===== src/rtl/tx_sched_pkg.sv =====
// Shared definitions for the TX rate sequencers: FSM state encoding and
// the I/Q packing and counter widths used across the sample schedulers.
package tx_sched_pkg;

  typedef enum logic [1:0] {
    IDLE  = 2'd0,
    PRIME = 2'd1,
    RUN   = 2'd2,
    FLUSH = 2'd3
  } tx_state_t;

  localparam int DEF_IBITS   = 20;
  localparam int USED_W      = 12;
  localparam int CE_CNT_W    = 8;
  localparam int FLUSH_CNT_W = 8;

  // The transmitter is considered live while samples or flush zeros flow.
  function automatic logic is_tx_active(input tx_state_t s);
    return (s == RUN) || (s == FLUSH);
  endfunction

endpackage


===== src/rtl/ce_divider.sv =====
// Free-running clock-enable divider: ce is high for one clock out of every
// CE_DIV, on the clock where the internal count sits at CE_DIV-1.
module ce_divider
  import tx_sched_pkg::*;
#(
  parameter int CE_DIV = 1
) (
  input  logic clock,
  input  logic reset,
  output logic ce
);

  localparam logic [CE_CNT_W-1:0] TERM = CE_CNT_W'(CE_DIV - 1);

  logic [CE_CNT_W-1:0] div_q;
  logic [CE_CNT_W-1:0] div_d;
  logic                ce_q;
  logic                ce_d;

  // ce is registered alongside the count so it stays low while in reset,
  // including the CE_DIV=1 case where it is otherwise constantly high.
  always_comb begin
    div_d = (div_q == TERM) ? '0 : div_q + 1'b1;
    ce_d  = (div_d == TERM);
  end

  always_ff @(posedge clock or posedge reset) begin
    if (reset) begin
      div_q <= '0;
      ce_q  <= 1'b0;
    end else begin
      div_q <= div_d;
      ce_q  <= ce_d;
    end
  end

  assign ce = ce_q;

endmodule


===== src/rtl/cic_interp_feeder.sv =====
// Feeds an interpolating CIC from a show-ahead TX FIFO: start-up priming,
// per-request sample hand-off, underrun zero substitution and flush drain.
module cic_interp_feeder
  import tx_sched_pkg::*;
#(
  parameter int IBITS       = DEF_IBITS,
  parameter int CE_DIV      = 1,
  parameter int PRIME_LEVEL = 32,
  parameter int FLUSH_SAMPS = 8,
  parameter int UWIDTH      = 16
) (
  input  logic                clock,
  input  logic                reset,
  input  logic                tx_enable,
  input  logic [2*IBITS-1:0]  fifo_q,
  input  logic                fifo_empty,
  input  logic [USED_W-1:0]   fifo_used,
  output logic                fifo_rdreq,
  output logic                cic_ce,
  input  logic                cic_req,
  output logic [IBITS-1:0]    x_real,
  output logic [IBITS-1:0]    x_imag,
  output logic                tx_active,
  output logic                underrun,
  output logic [UWIDTH-1:0]   underrun_count
);

  localparam logic [USED_W-1:0]      PRIME_THR  = USED_W'(PRIME_LEVEL);
  localparam logic [FLUSH_CNT_W-1:0] FLUSH_LAST = FLUSH_CNT_W'(FLUSH_SAMPS - 1);

  tx_state_t               state_q, state_d;
  logic [IBITS-1:0]        x_real_q, x_real_d;
  logic [IBITS-1:0]        x_imag_q, x_imag_d;
  logic                    underrun_q, underrun_d;
  logic [UWIDTH-1:0]       underrun_count_q, underrun_count_d;
  logic [FLUSH_CNT_W-1:0]  flush_cnt_q, flush_cnt_d;
  logic                    tx_active_q, tx_active_d;

  ce_divider #(
    .CE_DIV (CE_DIV)
  ) u_ce_divider (
    .clock (clock),
    .reset (reset),
    .ce    (cic_ce)
  );

  // A tx_enable drop outranks a coincident request, so no pop happens then.
  assign fifo_rdreq = (state_q == RUN) & cic_req & ~fifo_empty & tx_enable;

  always_comb begin
    state_d          = state_q;
    x_real_d         = x_real_q;
    x_imag_d         = x_imag_q;
    underrun_d       = 1'b0;
    underrun_count_d = underrun_count_q;
    flush_cnt_d      = flush_cnt_q;

    case (state_q)
      IDLE: begin
        x_real_d = '0;
        x_imag_d = '0;
        if (tx_enable) begin
          underrun_count_d = '0;
          state_d          = PRIME;
        end
      end

      PRIME: begin
        x_real_d = '0;
        x_imag_d = '0;
        if (!tx_enable) begin
          state_d = IDLE;
        end else if (fifo_used >= PRIME_THR) begin
          state_d = RUN;
        end
      end

      RUN: begin
        if (!tx_enable) begin
          state_d     = FLUSH;
          flush_cnt_d = '0;
          x_real_d    = '0;
          x_imag_d    = '0;
        end else if (cic_req) begin
          if (!fifo_empty) begin
            x_real_d = fifo_q[2*IBITS-1:IBITS];
            x_imag_d = fifo_q[IBITS-1:0];
          end else begin
            x_real_d   = '0;
            x_imag_d   = '0;
            underrun_d = 1'b1;
            if (underrun_count_q != '1) begin
              underrun_count_d = underrun_count_q + 1'b1;
            end
          end
        end
      end

      FLUSH: begin
        // Zeros are held throughout so the CIC integrators drain to rest.
        x_real_d = '0;
        x_imag_d = '0;
        if (cic_req) begin
          flush_cnt_d = flush_cnt_q + 1'b1;
          if (flush_cnt_q == FLUSH_LAST) begin
            state_d = tx_enable ? PRIME : IDLE;
          end
        end
      end

      default: begin
        state_d = IDLE;
      end
    endcase

    tx_active_d = is_tx_active(state_d);
  end

  always_ff @(posedge clock or posedge reset) begin
    if (reset) begin
      state_q          <= IDLE;
      x_real_q         <= '0;
      x_imag_q         <= '0;
      underrun_q       <= 1'b0;
      underrun_count_q <= '0;
      flush_cnt_q      <= '0;
      tx_active_q      <= 1'b0;
    end else begin
      state_q          <= state_d;
      x_real_q         <= x_real_d;
      x_imag_q         <= x_imag_d;
      underrun_q       <= underrun_d;
      underrun_count_q <= underrun_count_d;
      flush_cnt_q      <= flush_cnt_d;
      tx_active_q      <= tx_active_d;
    end
  end

  assign x_real         = x_real_q;
  assign x_imag         = x_imag_q;
  assign underrun       = underrun_q;
  assign underrun_count = underrun_count_q;
  assign tx_active      = tx_active_q;

endmodule

===== config.mk =====
export PLATFORM = asap7
export DESIGN_NAME = cic_interp_feeder
export DESIGN_NICKNAME = d
export VERILOG_FILES = /design/src/rtl/tx_sched_pkg.sv /design/src/rtl/ce_divider.sv /design/src/rtl/cic_interp_feeder.sv
export SDC_FILE = /design/constraint.sdc
export NUM_CORES = 1
export LEC_CHECK = 0
export BUFFER_PORTS_ARGS = -buffer_cell BUFx2_ASAP7_75t_R
export CAP_MARGIN = 20
export CORE_AREA = 1.5 1.5 11.9 12.1
export CORNER = BC
export DETAILED_ROUTE_END_ITERATION = 8
export DIE_AREA = 0 0 13.4 13.6
export PLACE_DENSITY = 0.75
export SETUP_SLACK_MARGIN = 30.0
export SLEW_MARGIN = 20
export SYNTH_ARGS = -nofsm -noshare
export SYNTH_HDL_FRONTEND = slang
export SYNTH_SLANG_ARGS = --single-unit

===== constraint.sdc =====
# times in ps, capacitances in fF
create_clock -name clock -period 300 [get_ports clock]
set_input_delay 30 -clock clock [delete_from_list [all_inputs] [get_ports clock]]
set_output_delay 30 -clock clock [all_outputs]
set_load 2 [all_outputs]

===== asap7_excerpts/config.mk =====
# Some lines of asap7/config.mk
# The design's config.mk overrides what is set with ?=.
export DONT_USE_CELLS          = *x1p*_ASAP7* *xp*_ASAP7*
export DONT_USE_CELLS          += SDF* ICG*
export IO_PLACER_H             ?= M4
export IO_PLACER_V             ?= M5
export PLACE_DENSITY ?= 0.60
export MIN_ROUTING_LAYER       ?= M2
export MIN_CLK_ROUTING_LAYER   ?= M4
export MAX_ROUTING_LAYER       ?= M7

===== asap7_excerpts/tech.lef =====
# Some lines of asap7/lef/asap7_tech_1x_201209.lef
LAYER M1
  TYPE ROUTING ;
  DIRECTION VERTICAL ;
  PITCH 0.036 ;
  WIDTH 0.018 ;
END M1
LAYER M2
  TYPE ROUTING ;
  DIRECTION HORIZONTAL ;
  WIDTH 0.018 ;
  PITCH 0.045 0.036 ;
END M2
LAYER M3
  TYPE ROUTING ;
  DIRECTION VERTICAL ;
  PITCH 0.036 ;
  WIDTH 0.018 ;
END M3
LAYER M4
  TYPE ROUTING ;
  DIRECTION HORIZONTAL ;
  PITCH 0.048 ;
  WIDTH 0.024 ;
END M4
LAYER M5
  TYPE ROUTING ;
  DIRECTION VERTICAL ;
  PITCH 0.048 ;
  WIDTH 0.024 ;
END M5
LAYER M6
  TYPE ROUTING ;
  DIRECTION HORIZONTAL ;
  PITCH 0.064 ;
  WIDTH 0.032 ;
END M6
LAYER M7
  TYPE ROUTING ;
  DIRECTION VERTICAL ;
  PITCH 0.064 ;
  WIDTH 0.032 ;
  TYPE ROUTING ;
  DIRECTION VERTICAL ;
END M7
# Some lines of asap7/lef/asap7sc7p5t_28_R_1x_220121a.lef
SITE asap7sc7p5t
  CLASS CORE ;
  SIZE 0.054 BY 0.270 ;
END asap7sc7p5t

===== asap7_excerpts/setRC.tcl =====
# Some lines of asap7/setRC.tcl
# kohm/um and fF/um, for estimates until the routed wires are extracted.
set_layer_rc -layer M2 -resistance 4.62311E-02 -capacitance 1.84542E-01
set_layer_rc -layer M3 -resistance 3.63251E-02 -capacitance 1.53955E-01
set_layer_rc -layer M4 -resistance 2.03083E-02 -capacitance 1.89434E-01
set_layer_rc -layer M5 -resistance 1.93005E-02 -capacitance 1.71593E-01
set_layer_rc -layer M6 -resistance 1.18619E-02 -capacitance 1.76146E-01
set_layer_rc -layer M7 -resistance 1.25311E-02 -capacitance 1.47030E-01
set_wire_rc -signal -resistance 3.23151E-02 -capacitance 1.73323E-01
set_wire_rc -clock -resistance 5.13971E-02 -capacitance 1.44549E-01

===== asap7_excerpts/cells.lib =====
/* Excerpt of the cell library that the flow read, with its values unchanged. Cells: for some kinds
   of gate, the type with the most total area after synthesis of the first run. Some cells of the
   worst setup path after layout of the first run are included. Delay tables are given for some arcs
   of that path, cut to the rows and columns near its slews and loads. Further tables are examples,
   with their first few index points only. All files have the units and conditions of the first.
   Other cells, attributes and tables are omitted. */
/* asap7/lib/NLDM/asap7sc7p5t_AO_RVT_FF_nldm_211120.lib.gz */
library (asap7sc7p5t_AO_RVT_FF_nldm_211120) {
  delay_model : table_lookup;
  capacitive_load_unit (1,ff);
  leakage_power_unit : "1pW";
  time_unit : "1ps";
  voltage_unit : "1V";
  input_threshold_pct_fall : 50;
  input_threshold_pct_rise : 50;
  nom_temperature : 0;
  nom_voltage : 0.77;
  output_threshold_pct_fall : 50;
  output_threshold_pct_rise : 50;
  slew_lower_threshold_pct_fall : 10;
  slew_lower_threshold_pct_rise : 10;
  slew_upper_threshold_pct_fall : 90;
  slew_upper_threshold_pct_rise : 90;
  operating_conditions (PVT_0P77V_0C) {
    process : 1;
    temperature : 0;
    voltage : 0.77;
  }
  cell (AO22x1_ASAP7_75t_R) {
    area : 0.13122;
    leakage_power () {
      value : 71.8776;
    }
    pin (Y) {
      direction : output;
      function : "(A1 * A2) + (B1 * B2)";
    }
    pin (A1) {
      direction : input;
      capacitance : 0.415121;
    }
    pin (A2) {
      direction : input;
      capacitance : 0.451093;
    }
    pin (B1) {
      direction : input;
      capacitance : 0.439486;
    }
    pin (B2) {
      direction : input;
      capacitance : 0.466129;
    }
  }
}
/* asap7/lib/NLDM/asap7sc7p5t_INVBUF_RVT_FF_nldm_220122.lib.gz */
library (asap7sc7p5t_INVBUF_RVT_FF_nldm_211120) {
  lu_table_template (delay_template_7x7_x1) {
    variable_1 : input_net_transition;
    variable_2 : total_output_net_capacitance;
  }
  cell (BUFx2_ASAP7_75t_R) {
    area : 0.0729;
    pin (Y) {
      direction : output;
      function : "A";
      timing () {
        related_pin : "A";
        timing_sense : positive_unate;
        timing_type : combinational;
        cell_rise (delay_template_7x7_x1) {
          index_1 ("20, 40, 80");
          index_2 ("1.44, 2.88");
          values ( \
            "17.1077, 19.4002", \
            "20.8177, 23.184", \
            "25.6039, 28.1015" \
          );
        }
      }
    }
    pin (A) {
      direction : input;
      capacitance : 0.577042;
    }
  }
  cell (INVx1_ASAP7_75t_R) {
    area : 0.04374;
    leakage_power () {
      value : 32.6162;
    }
    pin (Y) {
      direction : output;
      function : "!A";
      timing () {
        related_pin : "A";
        timing_sense : negative_unate;
        timing_type : combinational;
        cell_rise (delay_template_7x7_x1) {
          index_1 ("10, 20, 40, 80");
          index_2 ("2.88, 5.76");
          values ( \
            "12.5882, 20.1878", \
            "16.0743, 23.6779", \
            "21.4407, 30.6086", \
            "28.861, 41.2033" \
          );
        }
      }
    }
    pin (A) {
      direction : input;
      capacitance : 0.683716;
    }
  }
}
/* asap7/lib/NLDM/asap7sc7p5t_SIMPLE_RVT_FF_nldm_211120.lib.gz */
library (asap7sc7p5t_SIMPLE_RVT_FF_nldm_250407) {
  lu_table_template (delay_template_7x7) {
    variable_1 : input_net_transition;
    variable_2 : total_output_net_capacitance;
  }
  cell (AND2x2_ASAP7_75t_R) {
    area : 0.08748;
    pin (Y) {
      direction : output;
      function : "(A * B)";
      timing () {
        related_pin : "A";
        timing_sense : positive_unate;
        timing_type : combinational;
        cell_rise (delay_template_7x7) {
          index_1 ("10, 20, 40");
          index_2 ("1.44, 2.88, 5.76, 11.52");
          values ( \
            "15.6383, 18.1461, 22.4705, 30.3905", \
            "17.3846, 19.9057, 24.2429, 32.1739", \
            "19.8962, 22.4671, 26.8813, 34.9042" \
          );
        }
      }
    }
    pin (A) {
      direction : input;
      capacitance : 0.565527;
    }
    pin (B) {
      direction : input;
      capacitance : 0.577011;
    }
  }
  cell (AND4x2_ASAP7_75t_R) {
    area : 0.11664;
    pin (Y) {
      direction : output;
      function : "(A * B * C * D)";
      timing () {
        related_pin : "D";
        timing_sense : positive_unate;
        timing_type : combinational;
        cell_rise (delay_template_7x7) {
          index_1 ("10, 20");
          index_2 ("11.52, 23.04, 46.08");
          values ( \
            "44.4924, 60.5628, 91.2817", \
            "45.5351, 61.5901, 92.335" \
          );
        }
      }
    }
    pin (A) {
      direction : input;
      capacitance : 0.656848;
    }
    pin (B) {
      direction : input;
      capacitance : 0.613642;
    }
    pin (C) {
      direction : input;
      capacitance : 0.611367;
    }
    pin (D) {
      direction : input;
      capacitance : 0.629098;
    }
  }
}
/* asap7/lib/NLDM/asap7sc7p5t_SEQ_RVT_FF_nldm_220123.lib */
library (asap7sc7p5t_SEQ_RVT_FF_nldm_220123) {
  lu_table_template (delay_template_7x7) {
    variable_1 : input_net_transition;
    variable_2 : total_output_net_capacitance;
  }
  power_lut_template (passive_power_template_7x1) {
    variable_1 : input_transition_time;
  }
  cell (DFFASRHQNx1_ASAP7_75t_R) {
    area : 0.37908;
    leakage_power () {
      value : 190.671;
    }
    pin (QN) {
      direction : output;
      function : "IQN";
      timing () {
        related_pin : "CLK";
        timing_sense : non_unate;
        timing_type : rising_edge;
        cell_fall (delay_template_7x7) {
          index_1 ("20, 40");
          index_2 ("2.88, 5.76");
          values ( \
            "51.0991, 60.73", \
            "55.2367, 64.8754" \
          );
        }
      }
    }
    pin (CLK) {
      direction : input;
      capacitance : 0.503152;
      internal_power () {
        when : "(!D * !RESETN * !SETN * !QN)";
        rise_power (passive_power_template_7x1) {
          index_1 ("5, 10");
          values ( \
            "0.3345, 0.32966" \
          );
        }
      }
    }
    pin (D) {
      direction : input;
      capacitance : 0.623429;
    }
    pin (RESETN) {
      direction : input;
      capacitance : 0.802909;
    }
    pin (SETN) {
      direction : input;
      capacitance : 1.16446;
    }
    ff (IQN,IQNN) {
      clear : "!SETN";
      clocked_on : "CLK";
      next_state : "!D";
      preset : "!RESETN";
    }
  }
}

# After elaboration in Yosys (flattened, before gate mapping)
# Cells that the tools add are included.
[classes] addsub=3 n_lt_le_gt_ge=1 eq_ne=15 muxes=30 bitwise_logic=4 n_reduce_logical=9
[ops] operator="$mux W20" n=6
[ops] operator="$mux W16" n=5
[ops] operator="$pmux W20 S2" n=2
[ops] operator="$pmux W16 S2" n=1
[ops] operator="$mux W8" n=3
[ops] operator="$add A16 B1 Y16 const B" n=1
[ops] operator="$add A8 B1 Y8 const B" n=2
[ops] operator="$logic_not A8 Y1" n=2
[ops] operator="$ne A16 B16 Y1 const B" n=1
[ops] operator="$pmux W8 S2" n=1
[ops] operator="$ge A12 B6 Y1 const B" n=1
[ops] operator="$mux W2" n=6
[ops] operator="$ne A2 B2 Y1 const B" n=6
[ops] operator="$eq A2 B2 Y1 const B" n=4
[ops] operator="$eq A8 B3 Y1 const B" n=1
[ops] operator="$pmux W2 S4" n=1
[ops] operator="$reduce_and A6 Y1" n=1
[ops] operator="$mux W1" n=5
[ops] operator="$reduce_bool A2 Y1" n=2
[ops] operator="$and A1 B1 Y1" n=3
[ops] operator="$ne A3 B3 Y1 const B" n=1
[ops] operator="$reduce_and A3 Y1" n=1
[ops] operator="$reduce_or A3 Y1" n=1
[ops] operator="$eq A2 B1 Y1 const B" n=1
[ops] operator="other kinds (4)" n=4
[word_totals] regBits=77 in_bits=57 out_inout_bits=60 word_cells=71

# Longest topological paths before layout
# Gate-level depths: netlist of the first run.
[depth] depth_word=6 depth_mapped=8 mapped_depth_nobuf=5

# Hierarchy
# Synthesis of the first run repeated with hierarchy kept, for this count alone.
[unflattened] cells_unflattened=336 hier_area_um2=51.730
[by_module_without_submodules] module="cic_interp_feeder" n_inst=1 cells_each=306 area_each_um2=46.102 seq_area_each_um2=25.398
[by_module_without_submodules] module="ce_divider" n_inst=1 cells_each=30 area_each_um2=5.628 seq_area_each_um2=3.412

# Least setup slack after synthesis of the first run
# OpenSTA, ideal clock, no wires.
[synth_timing] path_type="reg-to-reg" from="register underrun_count_q[6], in the netlist underrun_count[6]" to="register underrun_count_q[10], in the netlist underrun_count[10]" setup_ps=14.9 arrival_time_ps=205.9 required_time_ps=285.1 slack_ps=79.2 path_stages_with_launch=8 path_buffers=2 cell_sequence="DFFASRHQNx1 -> OR5x1 -> OR4x1 -> BUFx6f -> OR2x2 -> AOI21x1 -> BUFx6f -> AO221x2"
[synth_via] elab_chain_len=6
[synth_lines] item="from (decl)" line="cic_interp_feeder.sv:35" text="logic [UWIDTH-1:0] underrun_count_q, underrun_count_d;"
[synth_lines] item="from (signal assigned)" line="cic_interp_feeder.sv:133" text="underrun_count_q <= underrun_count_d;"
[synth_lines] item="$add A16 B1 Y16" line="cic_interp_feeder.sv:93" text="underrun_count_d = underrun_count_q + 1'b1;"
[synth_lines] item="$mux W16" line="cic_interp_feeder.sv:92" text="if (underrun_count_q != '1) begin"
[synth_lines] item="$mux W16" line="cic_interp_feeder.sv:85" text="if (!fifo_empty) begin"
[synth_lines] item="$mux W16" line="cic_interp_feeder.sv:84" text="end else if (cic_req) begin"
[synth_lines] item="$mux W16" line="cic_interp_feeder.sv:79" text="if (!tx_enable) begin"
[synth_lines] item="$pmux W16 S2" line="cic_interp_feeder.sv:58" text="case (state_q)"
# Parallel ways exist; a longest one is shown, timed or not. The select of a mux whose other input is x is not followed.
# A chain may end at the register's enable or synchronous reset.

# Final worst setup path of the first run
[layout_timing] from="register state_q[1]" to="output port fifo_rdreq"
[layout_via] elab_chain_len=4
[layout_lines] item="from (decl)" line="cic_interp_feeder.sv:31" text="tx_state_t state_q, state_d;"
[layout_lines] item="from (signal assigned)" line="cic_interp_feeder.sv:129" text="state_q <= state_d;"
[layout_lines] item="$eq A2 B2 Y1" line="cic_interp_feeder.sv:48" text="assign fifo_rdreq = (state_q == RUN) & cic_req & ~fifo_empty & tx_enable;"
[layout_lines] item="$and A1 B1 Y1 (3 in series)" line="cic_interp_feeder.sv:48"
[layout_lines] item="to (decl)" line="cic_interp_feeder.sv:18" text="output logic fifo_rdreq,"
# No other way between the ends.

# The excerpt's cells in the synthesized netlist of the first run
[synth_cell_usage] cell_type="DFFASRHQNx1" n=76 area_um2=28.810
[synth_cell_usage] cell_type="AO22x1" n=41 area_um2=5.380
[synth_cell_usage] cell_type="INVx1" n=71 area_um2=3.106
[synth_cell_usage] cell_type="AND2x2" n=10 area_um2=0.875
[synth_cell_usage] cell_type="BUFx2" n=11 area_um2=0.802
[synth_cell_usage] cell_type="types not in the excerpt (26)" n=123 area_um2=13.268
[synth_cell_usage] cell_type="all cells" n=332 area_um2=52.240

# Slew, load and delay along the final worst setup path of the first run
# Extracted parasitics: loads include the wires, and delays are computed at the effective capacitance, not at the whole load.
[layout_path_start] path_type="reg-to-output" launch_clock_arrival_ps=47.6
[layout_path_arcs] cell_type="DFFASRHQNx1" pins="CLK -> QN" edge_in_out="rise -> fall" input_wire_delay_ps=0.0 input_transition_ps=28.6 fanout=6 load_fF=4.60 cell_delay_ps=58.4 out_arrival_ps=106.0
[layout_path_arcs] cell_type="INVx1" pins="A -> Y" edge_in_out="fall -> rise" input_wire_delay_ps=0.1 input_transition_ps=37.2 fanout=6 load_fF=5.07 cell_delay_ps=27.1 out_arrival_ps=133.3
[layout_path_arcs] cell_type="AND2x2" pins="A -> Y" edge_in_out="rise -> rise" input_wire_delay_ps=0.7 input_transition_ps=38.7 fanout=5 load_fF=4.36 cell_delay_ps=24.4 out_arrival_ps=158.4
[layout_path_arcs] cell_type="AND4x2" pins="D -> Y" edge_in_out="rise -> rise" input_wire_delay_ps=0.1 input_transition_ps=18.3 fanout=19 load_fF=12.81 cell_delay_ps=45.8 out_arrival_ps=204.3
[layout_path_arcs] cell_type="BUFx2" pins="A -> Y" edge_in_out="rise -> rise" input_wire_delay_ps=2.8 input_transition_ps=49.1 fanout=1 load_fF=2.18 cell_delay_ps=23.1 out_arrival_ps=230.1
[layout_capture] arrival_time_ps=230.3 required_time_ps=270.0 slack_ps=39.7

==> results.sh, run 1 <==
export IMPL_finalHoldViolations=0
export IMPL_gp_congestion=0.499
export IMPL_via_per_inst=6.39
export IMPL_cp_max_fo=19
export IMPL_grt_pass1_wl_um=1810
export IMPL_wl_um=1230
export IMPL_cts_tree="built"
export IMPL_crit_type="reg2out"
export IMPL_layout_commonest_cell="BUFx2"
export IMPL_maxCapViolCount=0
export IMPL_synth_top_area_share_pct=55.1
export IMPL_power_density_nw_per_um2=11400
export IMPL_period_minus_slack_ps=260
export IMPL_worstPathArrival_ps=230
export IMPL_wl_per_cell_um=1.85
export IMPL_layout_common_cells="188 x BUFx2, 76 x DFFASRHQNx1, 76 x TIEHIx1"
export IMPL_synthTopCellsByArea="DFFASRHQNx1 55%, AO22x1 10%, INVx1 5.9%"
export IMPL_grt_remaining_overflow=0
export IMPL_ant_nets=0
export IMPL_area_delta_synth_final_pct=36.5
export IMPL_clk_path_buf_depth=2
export IMPL_synth_comb_area_leader="compound AO/OA/AOI/OAI gates"
export IMPL_hpwl_um=824
export IMPL_io_pins=117
export IMPL_critPathLaunchType="register"
export IMPL_cp_end_kind="output port"
export IMPL_synth_area_leader_cell="DFFASRHQNx1"
export IMPL_rsz0062_at_grt="false"
export IMPL_clock_fmax_ghz=3.84
export IMPL_m2_length_um=442
export IMPL_synth_compound_area_share_pct=19.7
export IMPL_tns_ps=0
export IMPL_cts_sinks=76
export IMPL_insertion_delay_ps=48
export IMPL_core_area_sq_um=106
export IMPL_crit_required_ps=270
export IMPL_period_share_pct=86.8
export IMPL_fin_util_pct=67.0
export IMPL_setup_ws_ps=39.7
export IMPL_slew_limit_headroom_pct=52.1
export IMPL_nets=642
export IMPL_grt_max_degree=45
export IMPL_start_util_pct=49.1
export IMPL_leakagePower_nw=32.0
export IMPL_layout_area_seq_sq_um=28.8
export IMPL_rr_worst_depth=5
export IMPL_h_tree_depth=3
export IMPL_vias=4249
export IMPL_outcome="finished clean"
export IMPL_n_fill_cell=550
export IMPL_wl_m4_um=118
export IMPL_drt_iter0_drc=81
export IMPL_timing_worst_slew_pin_value_ps=153
export IMPL_place_area_sq_um=64.9
export IMPL_post_route_drc_count=0
export IMPL_synth_xor_area_share_pct=1.84
export IMPL_fin_skew_ps=4.96
export IMPL_synth_avg_cell_area_sq_um=0.157
export IMPL_die_y_um=13.6
export IMPL_die_w_um=13.4
export IMPL_hold_path_depth=3
export IMPL_antenna_cells=0
export IMPL_die_area_sq_um=182
export IMPL_yosysWarnings=1
export IMPL_synth_cells=332
export IMPL_worstHoldPathType="in2reg"
export IMPL_setup_violations=0
export IMPL_clk_pin_slew_ps=29
export IMPL_synthSimpleGateAreaFrac_pct=14.6
export IMPL_whs_ps=3.89
export IMPL_io_buffers=111
export IMPL_design_area_sq_um=71.3
export IMPL_cts_root_buffer="BUFx2"
export IMPL_layout_drive_gt1_share_pct=40.1
export IMPL_syn_cell_area_sq_um=52.2
export IMPL_slew_viol_final=0
export IMPL_multi_input_area_sq_um=18.9
export IMPL_pre_cts_ws_ps=53.5
export IMPL_placementRows=38
export IMPL_ys_types=31
export IMPL_cts_setup_buffers=0
export IMPL_track_usage_pct=7.65
export IMPL_cts_buffers_inserted=9
export IMPL_dr_wl_m3_um=592
export IMPL_peakVddDrop_mv=5.39
export IMPL_grt_pass1_vias=3786
export IMPL_ys_seq_area_share_pct=55.1
export IMPL_ys_ff_latch=76
export IMPL_synthAdderAreaFrac_pct=0
export IMPL_first_pass_iters=3
## cells by family (layout without fill, tap and decap cells)
| logic type | count (synthesis) | after routing |
|---|---|---|
| compound gates | 84 | 84 |
| xor+xnor | 6 | 6 |
| buf+inv | 87 | 269 |
| flops | 76 | 76 |
| other cells | 1 | 76 |
| simple gates | 78 | 78 |
## Yosys cell counts (all sizes together)
library cell  number
AOI22              2
AND5               1
AND4               7
AND2              10
AO32               1
OR2                3
DFFASRHQN         76
AOI21              2
OR5                5
AO221              7
INV               71
OA21               4
OR4                5
AO21              14
NOR3               3
AO22              41
XNOR2              1
NAND2              7
OR3               15
XOR2               5
TIEHI              1
BUF               16
AND3              13
OA211              2
OAI21             11
NOR2               9
## per-stage QoR
step	power [mW]	instances
3_5_place_dp	0.569	582
2_1_floorplan	0.514	407
6_report	0.809	665
3_3_place_gp	0.564	582
4_1_cts	0.803	637
5_1_grt	0.841	665
## area by class of cell
cell class / instances / area share [%]
clock buffers: 11 / 1.49
tie cells: 76 / 4.66
inverters: 71 / 4.38
clock inverters: 4 / 0.532
flip-flops and latches: 76 / 40.4
repair buffers: 183 / 18.9
well taps: 76 / 3.11
multi-input cells: 168 / 26.5
## per-layer routing
layer | global-route usage (%) | vias up
M2 | 17.5 | 2310
M7 | 0 | -
M5 | 3.45 | 2
M1 | - | 1558
M4 | 1.70 | 70
M3 | 14.9 | 309
M6 | 0 | 0
## final timing paths
check	slack, ps	endpoint	from
worst min register to register	43	u_ce_divider.ce	u_ce_divider.div_q[7]
worst max register to register	48	underrun_count[7]	underrun_count[4]
worst max-delay path	40	fifo_rdreq	state_q[1]
min in group asynchronous	10	x_real[11]	reset
max in group asynchronous	208	x_imag[10]	reset
worst min-delay path	4	x_real[18]	fifo_q[38]
## critical path, cell delays in order, from the launching register on
cell         delay (ps)
DFFASRHQNx1          58
INVx1                27
AND2x2               24
AND4x2               46
BUFx2                23
## sequential cells by signal, summed over array words and instances (netlist names)
name and flops:
u_ce_divider.ce 1, x_imag 20, u_ce_divider.div_q 8, flush_cnt_q 8, x_real 20, underrun 1, state_q 2, underrun_count 16
## what timing repair did
item,4_1_cts,5_1_grt
setup endpoints to repair,1,0
endpoints found under the hold margin,40,28
hold buffers,40,28
gates resized for setup,1,0
## power by group
| group | switching, mW | internal [mW] |
|---|---|---|
| combinational | 0.127 | 0.118 |
| sequential | 0.0478 | 0.289 |
| clock | 0.139 | 0.0878 |
No activity file was read; power rests on OpenSTA's default activity.
==> run 2: changes to the inputs <==
Clock period 300 ps to 275 ps, I/O delays scaled along.
==> results.sh, run 2 (synthesis results as in run 1) <==
export IMPL_hold_path_depth=2
export IMPL_io_pins=117
export IMPL_setup_ws_ps=38.2
export IMPL_cts_root_buffer="BUFx2"
export IMPL_power_density_nw_per_um2=12300
export IMPL_core_area_sq_um=106
export IMPL_finalNonFillerCells=686
export IMPL_timing_rr_start="underrun_count[6]"
export IMPL_whs_endpoint="underrun"
export IMPL_die_y_um=13.6
export IMPL_timing_worst_slew_pin_value_ps=110
export IMPL_area_delta_synth_final_pct=39.6
export IMPL_setup_violations=0
export IMPL_period_minus_slack_ps=237
export IMPL_wl_per_cell_um=1.81
export IMPL_critPathLaunchType="register"
export IMPL_peakVddDrop_mv=4.18
export IMPL_grt_remaining_overflow=0
export IMPL_hpwl_um=820
export IMPL_rr_worst_depth=6
export IMPL_leakagePower_nw=33.6
export IMPL_grt_pass1_vias=4021
export IMPL_wl_m4_um=114
export IMPL_hold_start="fifo_empty"
export IMPL_drt_iter0_drc=97
export IMPL_crit_type="reg2reg"
export IMPL_outcome="finished clean"
export IMPL_track_usage_pct=8.28
export IMPL_r2r_setup_slack_ps=38
export IMPL_dp_cells=583
export IMPL_worstHoldPathType="in2reg"
export IMPL_pre_cts_ws_ps=40.0
export IMPL_max_stage_delay_ps=54
export IMPL_maxCapViolCount=0
export IMPL_via_per_inst=6.32
export IMPL_gp_congestion=0.518
export IMPL_clk_path_buf_depth=2
export IMPL_nets=662
export IMPL_m2_length_um=449
export IMPL_h_tree_depth=3
export IMPL_antenna_cells=0
export IMPL_ant_nets=0
export IMPL_placementRows=38
export IMPL_slew_viol_final=0
export IMPL_start_util_pct=49.1
export IMPL_fin_skew_ps=5.01
export IMPL_cp_end_kind="register"
export IMPL_vias=4336
export IMPL_wl_um=1240
export IMPL_dr_wl_m3_um=597
export IMPL_grt_max_degree=44
export IMPL_worstPathArrival_ps=271
export IMPL_post_route_drc_count=0
export IMPL_die_w_um=13.4
export IMPL_period_share_pct=86.1
export IMPL_crit_required_ps=309
export IMPL_finalHoldViolations=0
export IMPL_cp_max_fo=6
export IMPL_path_cells="OR5x1, OR4x2, BUFx3, OR4x1, OA21x2, AOI21x1"
export IMPL_grt_pass1_wl_um=1970
export IMPL_layout_drive_gt1_share_pct=42.3
export IMPL_first_pass_iters=4
export IMPL_layout_commonest_cell="BUFx2"
export IMPL_clk_pin_slew_ps=31
export IMPL_tns_ps=0
export IMPL_slowest_stage="DFFASRHQNx1"
export IMPL_fin_util_pct=68.5
export IMPL_slew_limit_headroom_pct=65.5
export IMPL_insertion_delay_ps=48
export IMPL_io_buffers=111
export IMPL_layout_common_cells="201 x BUFx2, 76 x DFFASRHQNx1, 76 x TIEHIx1"
export IMPL_cts_sinks=76
export IMPL_clock_fmax_ghz=4.22
export IMPL_die_area_sq_um=182
export IMPL_cts_buffers_inserted=9
export IMPL_rsz0062_at_grt="false"
export IMPL_regToRegEndpoint="underrun_count[13]"
export IMPL_cts_tree="built"
export IMPL_n_fill_cell=520
[run 2: changes by cell type in the layout (fill, tap and decap cells not counted), moves of 2 or more]
cell | before | now
BUFx2 | 188 | 201
BUFx3 | 3 | 9
INVx5 | 2 | 4
INVx3 | 0 | 2
INVx4 | 2 | 0
[run 2: worst max path at each step]
| stage | slack (ps) | start | to |
|---|---|---|---|
| final | 38 | underrun_count[6] | underrun_count[13] |
| after global routing | 33 | underrun_count[6] | underrun_count[13] |
| after global placement | 42 | underrun_count[4] | underrun_count[13] |
| after detailed placement | 40 | underrun_count[4] | underrun_count[13] |
| after CTS | 33 | underrun_count[4] | underrun_count[13] |
| after floorplan | 54 | underrun_count[6] | underrun_count[10] |
[run 2: metal layers]
metal / GRT usage, % / vias up / part of all wire [%]
M3: 16.4 / 326 / 48
M5: 3.63 / 0 / 6.4
M7: 0 / - / 0
M4: 1.70 / 67 / 9.2
M6: 0 / 0 / 0
M1: - / 1599 / -
M2: 18.9 / 2344 / 36
[run 2: per-stage QoR]
step	hold slack, ps	total power, mW	cell area [sq um]
finish	5.70	0.898	72.9
global route	0.729	0.933	72.9
CTS	2.85	0.892	72.5
detailed placement	41.3	0.621	65.0
global placement	41.1	0.616	65.0
floorplan	29.4	0.560	55.5
[run 2: layout make-up]
type	count	area, sq um	area share (%)
multi-input cells	168	18.9	26.0
inverters	71	3.12	4.28
tie cells	76	3.32	4.56
repair buffers	203	15.1	20.7
clock inverters	6	0.554	0.760
clock buffers	10	0.889	1.22
flip-flops and latches	76	28.8	39.5
well taps	76	2.22	3.04
[run 2: what timing repair did]
action | 4_1_cts | 5_1_grt
pin swaps | 0 | 1
hold buffers | 81 | 0
setup endpoints to repair | 1 | 9
endpoints found under the hold margin | 61 | 0
setup buffers | 1 | 5
resized for setup | 1 | 1
[run 2: power breakdown]
part | internal (mW) | total (mW) | leakage [nW] | switching, mW
sequential | 0.315 | 0.360 | 7.75 | 0.0450
clock | 0.0858 | 0.248 | 1.04 | 0.162
combinational | 0.141 | 0.290 | 24.8 | 0.149
[run 2: critical path, delay by kind of cell (launching register included)]
kind                   cells  cell delay [ps]
buffers and inverters      1               21
AND/OR/NAND/NOR            3              118
flip-flops                 1               54
AO/OA/AOI/OAI              2               29
==> run 3: changes to the inputs <==
Settings changed: SETUP_SLACK_MARGIN 30.0 to 40.0.
==> results.sh, run 3 (synthesis results as in run 1) <==
export IMPL_core_area_sq_um=106
export IMPL_timing_worst_slew_pin_value_ps=111
export IMPL_power_density_nw_per_um2=12300
export IMPL_cp_max_fo=6
export IMPL_fin_skew_ps=4.63
export IMPL_clk_pin_slew_ps=31
export IMPL_finalNonFillerCells=687
export IMPL_wl_um=1250
export IMPL_startpoint="underrun_count[6]"
export IMPL_hold_start="fifo_empty"
export IMPL_hpwl_um=820
export IMPL_grt_pass1_wl_um=1980
export IMPL_r2r_setup_slack_ps=44
export IMPL_worstHoldPathType="in2reg"
export IMPL_cts_sinks=76
export IMPL_design_area_sq_um=73.0
export IMPL_grt_remaining_overflow=0
export IMPL_slew_viol_final=0
export IMPL_place_area_sq_um=65.0
export IMPL_track_usage_pct=8.34
export IMPL_vias=4322
export IMPL_die_y_um=13.6
export IMPL_ant_nets=0
export IMPL_worstPathArrival_ps=266
export IMPL_outcome="finished clean"
export IMPL_gp_congestion=0.518
export IMPL_start_util_pct=49.1
export IMPL_wl_m4_um=116
export IMPL_first_pass_iters=4
export IMPL_drt_iter0_drc=93
export IMPL_clk_path_buf_depth=2
export IMPL_tns_ps=0
export IMPL_die_w_um=13.4
export IMPL_slew_limit_headroom_pct=65.5
export IMPL_grt_pass1_vias=4042
export IMPL_m2_length_um=456
export IMPL_maxUsedRoutingLayer="M5"
export IMPL_critPathLaunchType="register"
export IMPL_layout_drive_gt1_share_pct=42.4
export IMPL_setup_violations=0
export IMPL_nets=663
export IMPL_dp_cells=583
export IMPL_cp_end_kind="register"
export IMPL_cts_root_buffer="BUFx2"
export IMPL_area_delta_synth_final_pct=39.8
export IMPL_period_minus_slack_ps=231
export IMPL_grt_max_degree=44
export IMPL_period_share_pct=84.1
export IMPL_post_route_drc_count=0
export IMPL_antenna_cells=0
export IMPL_layout_commonest_cell="BUFx2"
export IMPL_cts_tree="built"
export IMPL_crit_required_ps=309
export IMPL_clock_fmax_ghz=4.32
export IMPL_crit_type="reg2reg"
export IMPL_die_area_sq_um=182
export IMPL_io_buffers=111
export IMPL_placementRows=38
export IMPL_dr_wl_m3_um=602
export IMPL_insertion_delay_ps=48
export IMPL_h_tree_depth=3
export IMPL_io_pins=117
export IMPL_rsz0062_at_grt="true"
export IMPL_leakagePower_nw=33.8
export IMPL_maxCapViolCount=0
export IMPL_wl_per_cell_um=1.82
export IMPL_timing_rr_start="underrun_count[6]"
export IMPL_peakVddDrop_mv=4.19
export IMPL_cts_buffers_inserted=9
export IMPL_finalHoldViolations=0
export IMPL_layout_common_cells="201 x BUFx2, 76 x DFFASRHQNx1, 76 x TIEHIx1"
export IMPL_via_per_inst=6.29
==> run 3: changes by cell type in the layout (fill, tap and decap cells not counted) <==
cell | before | now
AOI21x1 | 2 | 3
INVx1 | 70 | 69
INVx2 | 1 | 2
==> run 3: metal layers <==
layer	GRT usage [%]	vias to the layer above
M3	16.5	314
M5	3.63	0
M4	1.70	66
M6	0	0
M1	-	1603
M2	19.0	2339
M7	0	-
==> run 3: cell type report <==
class	instances	area [sq um]
tie	76	3.32
sequential	76	28.8
tap	76	2.22
timing repair buffer	203	15.1
fill	516	33.3
inverter	71	3.13
clock buffer	10	0.889
multi-input combinational	169	19.0
clock inverter	6	0.554
==> run 3: final timing paths <==
path                                    endpoint  cells after the start
hold / removal                          underrun                      2
hold reg to reg                  u_ce_divider.ce                      1
setup / recovery              underrun_count[13]                      6
setup reg to reg              underrun_count[13]                      6
max in group asynchronous  u_ce_divider.div_q[6]                      4
min in group asynchronous             x_real[12]                      3
==> run 3: timing repair <==
action	CTS	global route
pin swaps	0	1
hold endpoints to repair	61	0
resized for setup	1	2
setup buffers	6	0
hold buffers	81	0
cloned	0	1
endpoints found under the setup margin	9	10
==> run 3: critical path, cell delays in order, from the launching register on <==
cell         delay, ps
DFFASRHQNx1         49
OR5x1               44
OR4x2               43
BUFx3               21
OR4x1               31
OA21x2              20
AOI21x1              9
==> run 3: through the flow <==
stage / power (mW) / hold WS [ps] / utilization [%] / setup WS (ps)
finish: 0.897 / 5.33 / 68.7 / 43.7
global route: 0.933 / 0.714 / 68.7 / 38.4
CTS: 0.897 / 2.85 / 68.5 / 41.7
detailed placement: 0.621 / 41.3 / 61.1 / 40.0
global placement: 0.616 / 41.1 / 61.1 / 42.0
floorplan: 0.560 / 29.4 / - / 54.2
==> run 3: power by group <==
group,internal (mW),switching [mW]
clock network,0.0857,0.162
logic,0.140,0.150
registers,0.315,0.0444
total,0.540,0.357
